===== src/rtl/ff_mon_pkg.sv =====
`default_nettype none
// ============================================================================
// ff_mon_pkg : shared record type, default widths and pointer-width helper
// Revision   : 1.0
// ============================================================================
package ff_mon_pkg;

    localparam int DEF_DATA_W  = 32;
    localparam int DEF_STAMP_W = 32;
    localparam int DEF_DEPTH   = 4;
    localparam int DEF_DROP_W  = 8;

    // Default-width view of one tagged change record.
    typedef struct packed {
        logic [DEF_DATA_W-1:0]  data;
        logic [DEF_STAMP_W-1:0] stamp;
    } mon_rec_t;

    // One extra wrap bit beyond the index lets full and empty be told apart.
    function automatic int ptr_w(input int depth);
        return $clog2(depth) + 1;
    endfunction

endpackage
`default_nettype wire


===== src/rtl/ff_mon_fifo.sv =====
`default_nettype none
// ============================================================================
// ff_mon_fifo : DEPTH-entry synchronous FIFO, registered pointers, no bypass
// Revision    : 1.0
// ============================================================================
module ff_mon_fifo
    import ff_mon_pkg::*;
#(
    parameter int WIDTH = DEF_DATA_W + DEF_STAMP_W,
    parameter int DEPTH = DEF_DEPTH
) (
    input  logic                     clk,
    input  logic                     rst_n,
    input  logic                     push,
    input  logic [WIDTH-1:0]         push_data,
    input  logic                     pop,
    output logic [WIDTH-1:0]         pop_data,
    output logic                     full,
    output logic                     empty,
    output logic [$clog2(DEPTH):0]   level
);

    localparam int PW = ptr_w(DEPTH);
    localparam int AW = PW - 1;

    logic [WIDTH-1:0] mem [DEPTH];
    logic [PW-1:0]    wr_ptr;
    logic [PW-1:0]    rd_ptr;
    logic             do_push;
    logic             do_pop;

    assign empty = (wr_ptr == rd_ptr);
    assign full  = (wr_ptr[PW-1] != rd_ptr[PW-1]) &&
                   (wr_ptr[AW-1:0] == rd_ptr[AW-1:0]);
    assign level = wr_ptr - rd_ptr;

    // A pop frees the slot in the same edge, so push while full is legal then.
    assign do_pop  = pop && !empty;
    assign do_push = push && (!full || do_pop);

    always_ff @(posedge clk or negedge rst_n) begin
        if (!rst_n) begin
            wr_ptr <= '0;
            rd_ptr <= '0;
        end else begin
            if (do_push) wr_ptr <= wr_ptr + PW'(1);
            if (do_pop)  rd_ptr <= rd_ptr + PW'(1);
        end
    end

    always_ff @(posedge clk) begin
        if (do_push) mem[wr_ptr[AW-1:0]] <= push_data;
    end

    // Storage is not reset, so the head is masked to zero while empty.
    assign pop_data = empty ? '0 : mem[rd_ptr[AW-1:0]];

endmodule
`default_nettype wire


===== src/rtl/ff_change_monitor.sv =====
`default_nettype none
// ============================================================================
// ff_change_monitor : stamps each change of q_in and streams it via valid/ready
// Revision          : 1.0
// ============================================================================
module ff_change_monitor
    import ff_mon_pkg::*;
#(
    parameter int DATA_W  = DEF_DATA_W,
    parameter int STAMP_W = DEF_STAMP_W,
    parameter int DEPTH   = DEF_DEPTH,
    parameter int DROP_W  = DEF_DROP_W
) (
    input  logic                     clk,
    input  logic                     rst_n,
    input  logic [DATA_W-1:0]        q_in,
    input  logic                     clear,
    output logic                     out_valid,
    input  logic                     out_ready,
    output logic [DATA_W-1:0]        out_data,
    output logic [STAMP_W-1:0]       out_stamp,
    output logic [DROP_W-1:0]        drop_cnt,
    output logic                     overflow,
    output logic [$clog2(DEPTH):0]   level
);

    typedef struct packed {
        logic [DATA_W-1:0]  data;
        logic [STAMP_W-1:0] stamp;
    } rec_t;

    logic [DATA_W-1:0]  prev_q;
    logic [STAMP_W-1:0] stamp;
    rec_t               push_rec;
    rec_t               head_rec;
    logic               change;
    logic               full;
    logic               empty;
    logic               pop;
    logic               drop;

    assign change   = (q_in != prev_q);
    assign push_rec = '{data: q_in, stamp: stamp};
    assign pop      = !empty && out_ready;
    assign drop     = change && full && !pop;

    // prev_q resets to the upstream register's reset value: no spurious record.
    always_ff @(posedge clk or negedge rst_n) begin
        if (!rst_n) begin
            prev_q <= '0;
            stamp  <= '0;
        end else begin
            prev_q <= q_in;
            stamp  <= stamp + STAMP_W'(1);
        end
    end

    always_ff @(posedge clk or negedge rst_n) begin
        if (!rst_n) begin
            drop_cnt <= '0;
            overflow <= 1'b0;
        end else if (clear) begin
            drop_cnt <= '0;
            overflow <= 1'b0;
        end else if (drop) begin
            if (drop_cnt != '1) drop_cnt <= drop_cnt + DROP_W'(1);
            overflow <= 1'b1;
        end
    end

    ff_mon_fifo #(
        .WIDTH ($bits(rec_t)),
        .DEPTH (DEPTH)
    ) u_fifo (
        .clk       (clk),
        .rst_n     (rst_n),
        .push      (change),
        .push_data (push_rec),
        .pop       (pop),
        .pop_data  (head_rec),
        .full      (full),
        .empty     (empty),
        .level     (level)
    );

    assign out_valid = !empty;
    assign out_data  = head_rec.data;
    assign out_stamp = head_rec.stamp;

endmodule
`default_nettype wire


===== config.mk =====
export PLATFORM = asap7
export DESIGN_NAME = ff_change_monitor
export DESIGN_NICKNAME = d
export VERILOG_FILES = /design/src/rtl/ff_mon_pkg.sv /design/src/rtl/ff_mon_fifo.sv /design/src/rtl/ff_change_monitor.sv
export SDC_FILE = /design/constraint.sdc
export NUM_CORES = 1
export LEC_CHECK = 0
export BUFFER_PORTS_ARGS = -buffer_cell BUFx3_ASAP7_75t_R
export CAP_MARGIN = 10
export CORE_UTILIZATION = 56
export CORNER = TC
export CTS_BUF_LIST = BUFx4_ASAP7_75t_R
export DETAILED_ROUTE_END_ITERATION = 10
export PLACE_DENSITY = 0.89
export SETUP_SLACK_MARGIN = 50.0
export SYNTH_ARGS = -nofsm -noshare
export SYNTH_HDL_FRONTEND = slang
export SYNTH_HIERARCHICAL = 1
export SYNTH_MINIMUM_KEEP_SIZE = 0
export SYNTH_SLANG_ARGS = --single-unit

===== constraint.sdc =====
# times in ps, capacitances in fF
create_clock -name clk -period 425 [get_ports clk]
set_input_delay 63.75 -clock clk [delete_from_list [all_inputs] [get_ports clk]]
set_output_delay 63.75 -clock clk [all_outputs]
set_load 3 [all_outputs]

## Yosys cells after proc, flatten, opt, wreduce, memory -nomap -nowiden

Memory sizes are Yosys's and may differ from the RTL's.
Cells that the tools add are included.

| word-level totals | value |
|---|---|
| bits in registers | 79 |
| RAM bits | 256 |
| input port bits | 36 |
| word-level logic and storage cells | 38 |
| memories kept | 1 |

Memories:

| name | depth | bits a word | rd ports | clocked after memory_dff | wr ports | line | source |
|---|---|---|---|---|---|---|---|
| u_fifo.mem | 4 | 64 | 1 | 0 | 1 | ff_mon_fifo.sv:26 | `logic [WIDTH-1:0] mem [DEPTH];` |

| operators by class | value |
|---|---|
| $add $sub $neg | 5 |
| equality and inequality tests | 5 |
| multiplexer cells | 8 |
| reduce and logical (&&, ||, !) cells | 13 |

Operator list:

| operator | number |
|---|---|
| 2-to-1 mux 64 bit | 1 |
| adder 32 x 1 -> 32 bit, second input constant | 1 |
| != test 32 bit | 1 |
| 2-to-1 mux 8 bit | 3 |
| adder 8 x 1 -> 8 bit, second input constant | 1 |
| != test 8 bit, second input constant | 1 |
| adder 3 x 1 -> 3 bit, second input constant | 2 |
| logical AND 1 bit | 6 |
| 2-to-1 mux 1 bit | 4 |
| nonzero test 2 bit | 2 |
| equality test 3 bit | 1 |
| logical NOT 1 bit | 3 |
| subtractor 3 bit | 1 |
| equality test 2 bit | 1 |
| AND reduction 2 bit | 1 |
| logical OR 1 bit | 1 |
| != test 1 bit | 1 |

## Logic depth before layout (Yosys ltp)

Gate-level depths: netlist (run 1).

| depth | value |
|---|---|
| depth after elaboration | 8 |
| gate-level depth with buffers | 14 |
| mapped depth without buffers | 10 |

## By module

Netlist (run 1), hierarchy kept.

Modules (own cells, without submodules):

| module | times used | cells an instance | area each (µm²) | sequential area each (µm²) |
|---|---|---|---|---|
| ff_mon_fifo | 1 | 1398 | 183.518 | 76.924 |
| ff_change_monitor | 1 | 263 | 47.443 | 27.673 |

## Worst setup path before layout (run 1)

No wires, ideal clock.

| timing | value |
|---|---|
| path kind | input to register |
| start | in q_in[12] |
| end | mem u_fifo/mem[3][31] in the netlist's numbering |
| setup time | 18.0 ps |
| data arrival time | 414.2 ps |
| required time | 407.0 ps |
| setup slack | -7.2 ps |
| stages on the path | 12 |
| cells stage by stage | XOR2x2 -> AND4x1 -> AND5x1 -> AND4x1 -> BUFx2 -> INVx1 -> INVx1 -> OR3x1 -> BUFx2 -> BUFx2 -> OR3x1 -> OA21x2 |

| between the ends | value |
|---|---|
| word-level cells in the longest chain between the ends | 4 |

Ends and longest elaborated chain:

| item | line | source |
|---|---|---|
| start: declaration | ff_change_monitor.sv:16 | `input logic [DATA_W-1:0] q_in,` |
| != test 32 bit | ff_change_monitor.sv:42 | `assign change = (q_in != prev_q);` |
| net change | ff_change_monitor.sv:36 | `logic change;` |
| logical AND 1 bit | ff_mon_fifo.sv:39 | `assign do_push = push && (!full \|\| do_pop);` |
| 2-to-1 mux 1 bit | ff_mon_fifo.sv:52 | `if (do_push) mem[wr_ptr[AW-1:0]] <= push_data;` |
| 2-to-1 mux 1 bit (not written as such) | ff_mon_fifo.sv:52 |  |
| end: declaration | ff_mon_fifo.sv:26 |  |

The timed path passes the listed nets, and every way through them passes these cells.

## Final worst setup path (run 1)

| timing | value |
|---|---|
| start | reg u_fifo.rd_ptr[0] |
| end | out out_stamp[16] |

| between the ends | value |
|---|---|
| word-level cells in the longest chain between the ends | 2 |
| elaborated cells on any way between the ends | 3 |

Ends and longest elaborated chain:

| item | line | source |
|---|---|---|
| start: declaration | ff_mon_fifo.sv:28 | `logic [PW-1:0] rd_ptr;` |
| start signal: assignment | ff_mon_fifo.sv:47 | `if (do_pop) rd_ptr <= rd_ptr + PW'(1);` |
| memory read (4 x 64 bit) / equality test 3 bit (equally long branches) | -- |  |
| 2-to-1 mux 64 bit * | ff_mon_fifo.sv:56 | `assign pop_data = empty ? '0 : mem[rd_ptr[AW-1:0]];` |
| end: declaration | ff_change_monitor.sv:21 | `output logic [STAMP_W-1:0] out_stamp,` |

Mark *: on every way between the ends. The rest lies on a longest branch, timed or not.

==> results of run 1 <==
-- Yosys cell counts (11+ instances only) --
cell type / count / area [um^2]
DFFHQNx1: 256 / 74.65
AOI21x1: 196 / 22.86
INVx1: 181 / 7.917
OA211x2: 132 / 15.40
NAND2x1: 130 / 11.37
OA21x2: 130 / 13.27
AO21x1: 114 / 9.973
BUFx2: 96 / 6.998
OR3x1: 84 / 7.348
AO21x2: 80 / 8.165
DFFASRHQNx1: 79 / 29.95
XOR2x2: 35 / 5.613
XNOR2x2: 30 / 4.811
BUFx3: 21 / 1.837
OR2x2: 14 / 1.225
AND4x1: 11 / 1.123
OAI21x1: 11 / 1.283
-- power by group through the flow --
stage	combinational, mW	sequential, mW	clock [mW]
after global placement	2.90	1.59	0
after detailed placement	2.93	1.60	0
after floorplan	2.50	1.58	0
final	4.29	1.58	0.722
after CTS	3.69	1.57	0.702
after global routing	4.37	1.59	0.745
-- worst min-delay path, cell delays in order --
cell and delay, ps:
BUFx2 16, BUFx3 22, BUFx2 23
-- routing by layer --
layer / wire, um / share of wire [%] / up-vias / global-route usage [%]
M1: - / - / 6345 / -
M2: 2011 / 28 / 9954 / 32.77
M3: 3568 / 50 / 2278 / 31.74
M4: 1162 / 16 / 370 / 4.727
M5: 369 / 5.2 / 7 / 4.056
M6: 4 / 0.056 / 0 / 0
M7: 0 / 0 / - / 0
-- area by class of cell --
class / instances / area [um^2]
fillers: 1369 / 109.8
tie cells: 79 / 3.455
well taps: 148 / 4.316
inverters: 182 / 8.150
repair buffers: 379 / 54.40
multi-input cells: 1014 / 110.1
clock inverters: 20 / 1.181
flip-flops and latches: 335 / 104.6
clock buffers: 84 / 8.573
-- cells by family (layout without fill, tap and decap cells) --
family | after synthesis | in the layout | share of synthesized area [%]
compound gates | 663 | 664 | 30.72
flops | 335 | 335 | 45.29
buf+inv | 318 | 665 | 8.491
simple gates | 275 | 282 | 10.71
xor+xnor | 67 | 67 | 4.665
other cells | 2 | 79 | 0.03788
fa+ha+maj | 1 | 1 | 0.08838
-- through the flow --
step | power [mW] | hold slack (ps) | utilization, % | setup WS (ps)
after floorplan | 4.082 | 42.59 | - | 33.20
after global placement | 4.491 | 58.13 | 60.02 | 12.57
after detailed placement | 4.531 | 58.77 | 60.02 | 10.61
after CTS | 5.962 | 0.1466 | 69.56 | 2.209
after global routing | 6.700 | 1.584 | 72.86 | -50.57
final | 6.592 | 6.237 | 72.86 | -70.74
-- worst paths after layout --
kind                                              start                     endpoint  slack (ps)
setup / recovery           u_fifo/rd_ptr[0]$_DFFE_PN0P_                out_stamp[16]         -71
setup reg to reg           u_fifo/rd_ptr[0]$_DFFE_PN0P_  u_fifo/mem[2][59]$_DFFE_PP_         -16
max in group asynchronous                         rst_n         prev_q[21]$_DFF_PN0_         345
hold / removal                                  q_in[7]          prev_q[7]$_DFF_PN0_           6
hold reg to reg                    overflow$_DFFE_PN0P_         overflow$_DFFE_PN0P_          63
min in group asynchronous                         rst_n         prev_q[17]$_DFF_PN0_          13
-- timing repair --
action | in CTS | in global routing
hold endpoints to repair | 130 | 51
setup endpoints to repair | 284 | 332
pin swaps | 52 | 61
setup buffers | 38 | 21
resized for setup | 211 | 149
hold buffers | 80 | 19
cloned | 58 | 17
-- state kept, by name (all words and copies together), names as in the netlist --
signal and cells:
u_fifo/mem 256, prev_q 32, stamp 32, drop_cnt 8, u_fifo/rd_ptr 3, u_fifo/wr_ptr 3, overflow 1
-- layout by cell type, fill, tap and decap left out, types with 3 or more instances in the layout --
master         n
BUFx16f       13
DFFHQNx1     256
AND3x1         7
XNOR2x2       30
AND2x6         4
OR4x1          6
BUFx10         4
OR2x2         14
OR3x1         82
INVx3          3
NOR2x1         4
NAND2x2       33
OR5x1          5
BUFx4         87
XOR2x2        35
AND2x2         5
BUFx3         82
INVx1        175
OA21x2       130
AND2x4         7
DFFASRHQNx1   79
INVx2         22
BUFx2        100
TIEHIx1       79
OA211x2      132
BUFx24         5
BUFx12f       62
NAND2x1       97
AO21x2        81
BUFx6f       107
AO21x1       114
AND4x1         9
OAI21x1       11
AOI21x1      196
==> impl_metrics.py, run 1 <==
metrics = {
    "layout": {
        "syn_to_final_growth_pct": 27.64,
        "postLayoutCellArea_um2": 294.8,
        "instances_no_fill": 2241,
        "antenna_cells": 0,
        "final_layout_size_suffix_gt1_share_pct": 46.25,
        "nNetsFinal": 2083,
    },
    "worst_setup_path": {
        "crit_family": "buffers and inverters",
        "setup.worst_path.class": "reg2out",
        "critPathLaunchType": "flip-flop",
        "crit_buf_inv": 3,
        "cp.required_ps": 361,
        "path_max_fanout": 92,
        "cp.arrival_ps": 432,
        "slowest_delay_ps": 71,
        "path_cells": "BUFx6f > BUFx16f > NAND2x1 > OA211x2 > OA21x2 > BUFx3",
        "worstRegToRegCells": 15,
        "cp.depth": 6,
        "slowest_stage": "DFFASRHQNx1",
        "endpoint_kind": "output pin",
    },
    "cts": {
        "insertion_delay_ps": 106,
        "numCtsBuffers": 55,
        "clkSinkCount": 335,
        "cts_tree": "done",
        "htree_levels": 2,
        "clockRootBuffer": "BUFx4",
        "clk_pin_slew_worst_paths_ps": 22,
        "clk_path_buf_depth": 3,
    },
    "pwr": {
        "p_int_mw": 4.046,
        "p_sw_mw": 2.546,
        "powerDensity_nw_per_um2": 22360,
        "power_leakage_nw": 292.8,
        "p_comb_share_pct": 65.1,
        "switching_share_pct": 38.62,
        "clkPwrFrac_pct": 11.0,
        "vdd_drop_max_uv": 9719,
        "p_seq_share_pct": 24.0,
    },
    "floorplan": {
        "chipHeight_um": 22.31,
        "dieArea_um2": 497.6,
        "io_pins": 113,
        "start_util_pct": 57.08,
        "core_area_um2": 404.6,
        "rows": 74,
        "die_x_um": 22.31,
    },
    "sta": {
        "finalClockSkew_ps": 10.57,
        "min_period_over_period_pct": 116.6,
        "rsz0062_at_grt": "yes",
        "tns_ps": -3061,
        "finalHoldViolations": 0,
        "fmax_ghz": 2.017,
        "relSlewSlack_pct": 26.05,
        "setup_violations": 289,
        "drv_slew": 0,
        "fin_crit_ps": 495.7,
        "worst_pin_slew_ps": 236.6,
        "worst_slack_ps": -70.74,
    },
    "placement": {
        "detailedPlacementHpwl_um": 2965,
        "port_buffers": 112,
        "gp_congestion": 0.5628,
        "dp_cells": 1903,
        "placed_area_um2": 242.8,
    },
    "synthesis": {
        "ys.flop_type": "DFFHQNx1",
        "synth_cells": 1661,
        "synth_seq_cells": 335,
        "yosysWarningCount": 33,
        "async_reset_ff_share_pct": 23.58,
        "avgSynthCellArea_um2": 0.1390,
        "yosysUniqueCellTypes": 32,
        "synthesis.area_um2": 231.0,
        "yosysSeqAreaShare_pct": 45.29,
    },
    "detailed_routing": {
        "first_pass_iters": 6,
        "viasPerCell": 8.458,
        "first_iter_violations": 558,
        "route.detailed.drc": 0,
        "vias": 18950,
        "wirelength_um": 7116,
        "postRouteAntennaNets": 0,
        "wl_per_cell_um": 3.175,
    },
    "grt": {
        "grt_pass1_vias": 16240,
        "grt-ovfl-total": 0,
        "grt_usage_pct": 15.05,
        "grt_max_degree": 93,
        "grt_pass1_wl_um": 9471,
    },
    "flow_run": {
        "drv_cap": 0,
    },
    "worst_hold_path": {
        "hold_path.class": "in2reg",
        "hold_depth": 3,
    },
    "outcome": {
        "violations": "setup timing",
        "status": "finished, violations left",
    },
}
(Power assumes the default switching activity.)
==> inputs of run 2 (changes only) <==
--- a/config.mk
+++ b/config.mk
@@ -7,11 +7,11 @@
 export LEC_CHECK = 0
 export BUFFER_PORTS_ARGS = -buffer_cell BUFx3_ASAP7_75t_R
 export CAP_MARGIN = 10
-export CORE_UTILIZATION = 56
+export CORE_UTILIZATION = 50
 export CORNER = TC
 export CTS_BUF_LIST = BUFx4_ASAP7_75t_R
 export DETAILED_ROUTE_END_ITERATION = 10
-export PLACE_DENSITY = 0.89
+export PLACE_DENSITY = 0.82
 export SETUP_SLACK_MARGIN = 50.0
 export SYNTH_ARGS = -nofsm -noshare
 export SYNTH_HDL_FRONTEND = slang
==> impl_metrics.py, run 2 (synthesis results as in run 1) <==
metrics = {
    "outcome": {
        "status": "finished, violations left",
        "violations": "setup timing",
    },
    "detailed_routing": {
        "wl_per_cell_um": 3.040,
        "wl_m2_um": 2182,
        "first_pass_iters": 4,
        "vias": 18540,
        "route.detailed.drc": 0,
        "viasPerCell": 8.156,
        "routed-wl-m3_um": 3377,
        "m4RoutedLength_um": 1074,
        "postRouteAntennaNets": 0,
        "wirelength_um": 6909,
        "first_iter_violations": 478,
    },
    "layout": {
        "final_layout_size_suffix_gt1_share_pct": 47.80,
        "nNetsFinal": 2107,
        "nFillCells": 1722,
        "final_common_cell": "DFFHQNx1",
        "postLayoutCellArea_um2": 301.2,
        "final_cell_mix": "DFFHQNx1 (256), AOI21x1 (196), INVx1 (175)",
        "syn_to_final_growth_pct": 30.43,
        "antenna_cells": 0,
        "fin_util_pct": 65.88,
        "instances_no_fill": 2273,
        "largest_reg_flops": 256,
    },
    "floorplan": {
        "io_pins": 113,
        "chipHeight_um": 23.49,
        "core_area_um2": 457.3,
        "start_util_pct": 50.51,
        "rows": 79,
        "die_x_um": 23.49,
        "dieArea_um2": 551.9,
    },
    "sta": {
        "rsz0062_at_grt": "yes",
        "worst_pin_slew_ps": 171.0,
        "setup_violations": 235,
        "drv_slew": 0,
        "fin_crit_ps": 443.1,
        "finalClockSkew_ps": 13.74,
        "relSlewSlack_pct": 46.56,
        "tns_ps": -1804,
        "fmax_ghz": 2.257,
        "worst_slack_ps": -18.07,
        "min_period_over_period_pct": 104.3,
        "finalHoldViolations": 0,
    },
    "pwr": {
        "vdd_drop_max_uv": 9004,
        "power_leakage_nw": 299.1,
        "powerDensity_nw_per_um2": 22570,
    },
    "cts": {
        "cts_tree": "done",
        "clk_path_buf_depth": 3,
        "clkSinkCount": 335,
        "insertion_delay_ps": 110,
        "clockRootBuffer": "BUFx4",
        "htree_levels": 2,
        "clk_pin_slew_worst_paths_ps": 21,
        "numCtsBuffers": 57,
    },
    "worst_setup_path": {
        "slowest_delay_ps": 64,
        "endpoint": "u_fifo/mem[1][13]$_DFFE_PP_",
        "startpoint": "u_fifo/rd_ptr[0]$_DFFE_PN0P_",
        "endpoint_kind": "flip-flop",
        "cp.arrival_ps": 532,
        "worstRegToRegCells": 16,
        "slowest_stage": "DFFASRHQNx1",
        "rrSetupSlack_ps": -18,
        "path_cells": "BUFx3 > XNOR2x1 > INVx2 > OR3x2 > BUFx12f > INVx5 > INVx4 > AND2x4 > OR4x1 > BUFx6f > BUFx6f > BUFx6f > BUFx12f > BUFx12f > AOI21x1 > AO21x2",
        "critPathLaunchType": "flip-flop",
        "r2r_end": "u_fifo/mem[1][13]$_DFFE_PP_",
        "reg2reg_from": "u_fifo/rd_ptr[0]$_DFFE_PN0P_",
        "setup.worst_path.class": "reg2reg",
        "path_max_fanout": 8,
        "cp.required_ps": 514,
    },
    "worst_hold_path": {
        "hold_path.class": "in2async",
    },
    "placement": {
        "detailedPlacementHpwl_um": 2954,
        "dp_cells": 1915,
        "gp_congestion": 0.5538,
        "placed_area_um2": 242.5,
        "port_buffers": 112,
        "dp_slack_ps": 16.13,
    },
    "grt": {
        "grt_max_degree": 60,
        "grt_pass1_vias": 15970,
        "grt-ovfl-total": 0,
        "grt_usage_pct": 13.06,
        "grt_pass1_wl_um": 9158,
    },
    "flow_run": {
        "drv_cap": 0,
    },
}
-- run 2: cell types whose count changed in the layout (fill, tap and decap cells not counted), sizes merged --
| cell | previous run | this run |
|---|---|---|
| INV | 202 | 191 |
| BUF | 463 | 497 |
| AND2 | 16 | 15 |
-- run 2: report_power, final --
part	total (mW)	switching, mW	internal [mW]	leakage, nW
clock	0.754	0.355	0.399	11.9
combinational	4.46	2.03	2.43	217
sequential	1.59	0.200	1.39	70.7
-- run 2: how the worst min path moves through the flow --
stage / startpoint / end / slack [ps] / depth (start not counted)
floorplan: rst_n / drop_cnt[0]$_DFFE_PN0P_ / 43 / 0
finish: rst_n / u_fifo/wr_ptr[0]$_DFFE_PN0P_ / 6 / 4
detailed placement: stamp[0]$_DFF_PN0_ / stamp[0]$_DFF_PN0_ / 59 / 0
global placement: stamp[0]$_DFF_PN0_ / stamp[0]$_DFF_PN0_ / 57 / 0
global route: rst_n / u_fifo/wr_ptr[0]$_DFFE_PN0P_ / 4 / 4
CTS: out_ready / u_fifo/rd_ptr[0]$_DFFE_PN0P_ / 0.8 / 4
-- run 2: layout make-up --
type | count | area, um^2 | share of cell area (%)
timing repair buffer | 402 | 58.99 | 19.58
clock inverter | 9 | 0.5540 | 0.1839
clock buffer | 95 | 9.696 | 3.219
tap | 158 | 4.607 | 1.529
multi-input combinational | 1013 | 111.1 | 36.88
sequential | 335 | 104.6 | 34.72
inverter | 182 | 8.252 | 2.739
tie | 79 | 3.455 | 1.147
-- run 2: critical path: cells and delay by family (launching register included) --
family | cells | cell delay [ps]
AO/OA/AOI/OAI | 2 | 35
XOR/XNOR | 1 | 25
buffers and inverters | 10 | 188
flip-flops | 1 | 64
AND/OR/NAND/NOR | 3 | 103
-- run 2: per-layer routing --
metal / share of wire (%) / vias up / track usage (%)
M1: - / 6389 / -
M5: 3.8 / 5 / 2.847
M6: 0.029 / 2 / 0
M7: 0.087 / - / 0
M4: 16 / 285 / 3.702
M2: 32 / 9899 / 30.55
M3: 49 / 1958 / 26.67
-- run 2: repair_timing --
| item | in CTS | in global routing |
|---|---|---|
| hold buffers | 102 | 1 |
| gates resized for setup | 291 | 175 |
| pin swaps | 51 | 87 |
| endpoints found under the setup margin | 300 | 332 |
| cloned | 46 | 35 |
| endpoints found under the hold margin | 153 | 3 |
| setup buffers | 37 | 33 |
-- run 2: through the flow --
stage                     total power [mW]  hold WS, ps
final                                6.798        6.087
after global routing                 6.929        3.983
after CTS                            6.165       0.7974
after detailed placement             4.521        58.51
after global placement               4.491        57.08
after floorplan                      4.082        42.59
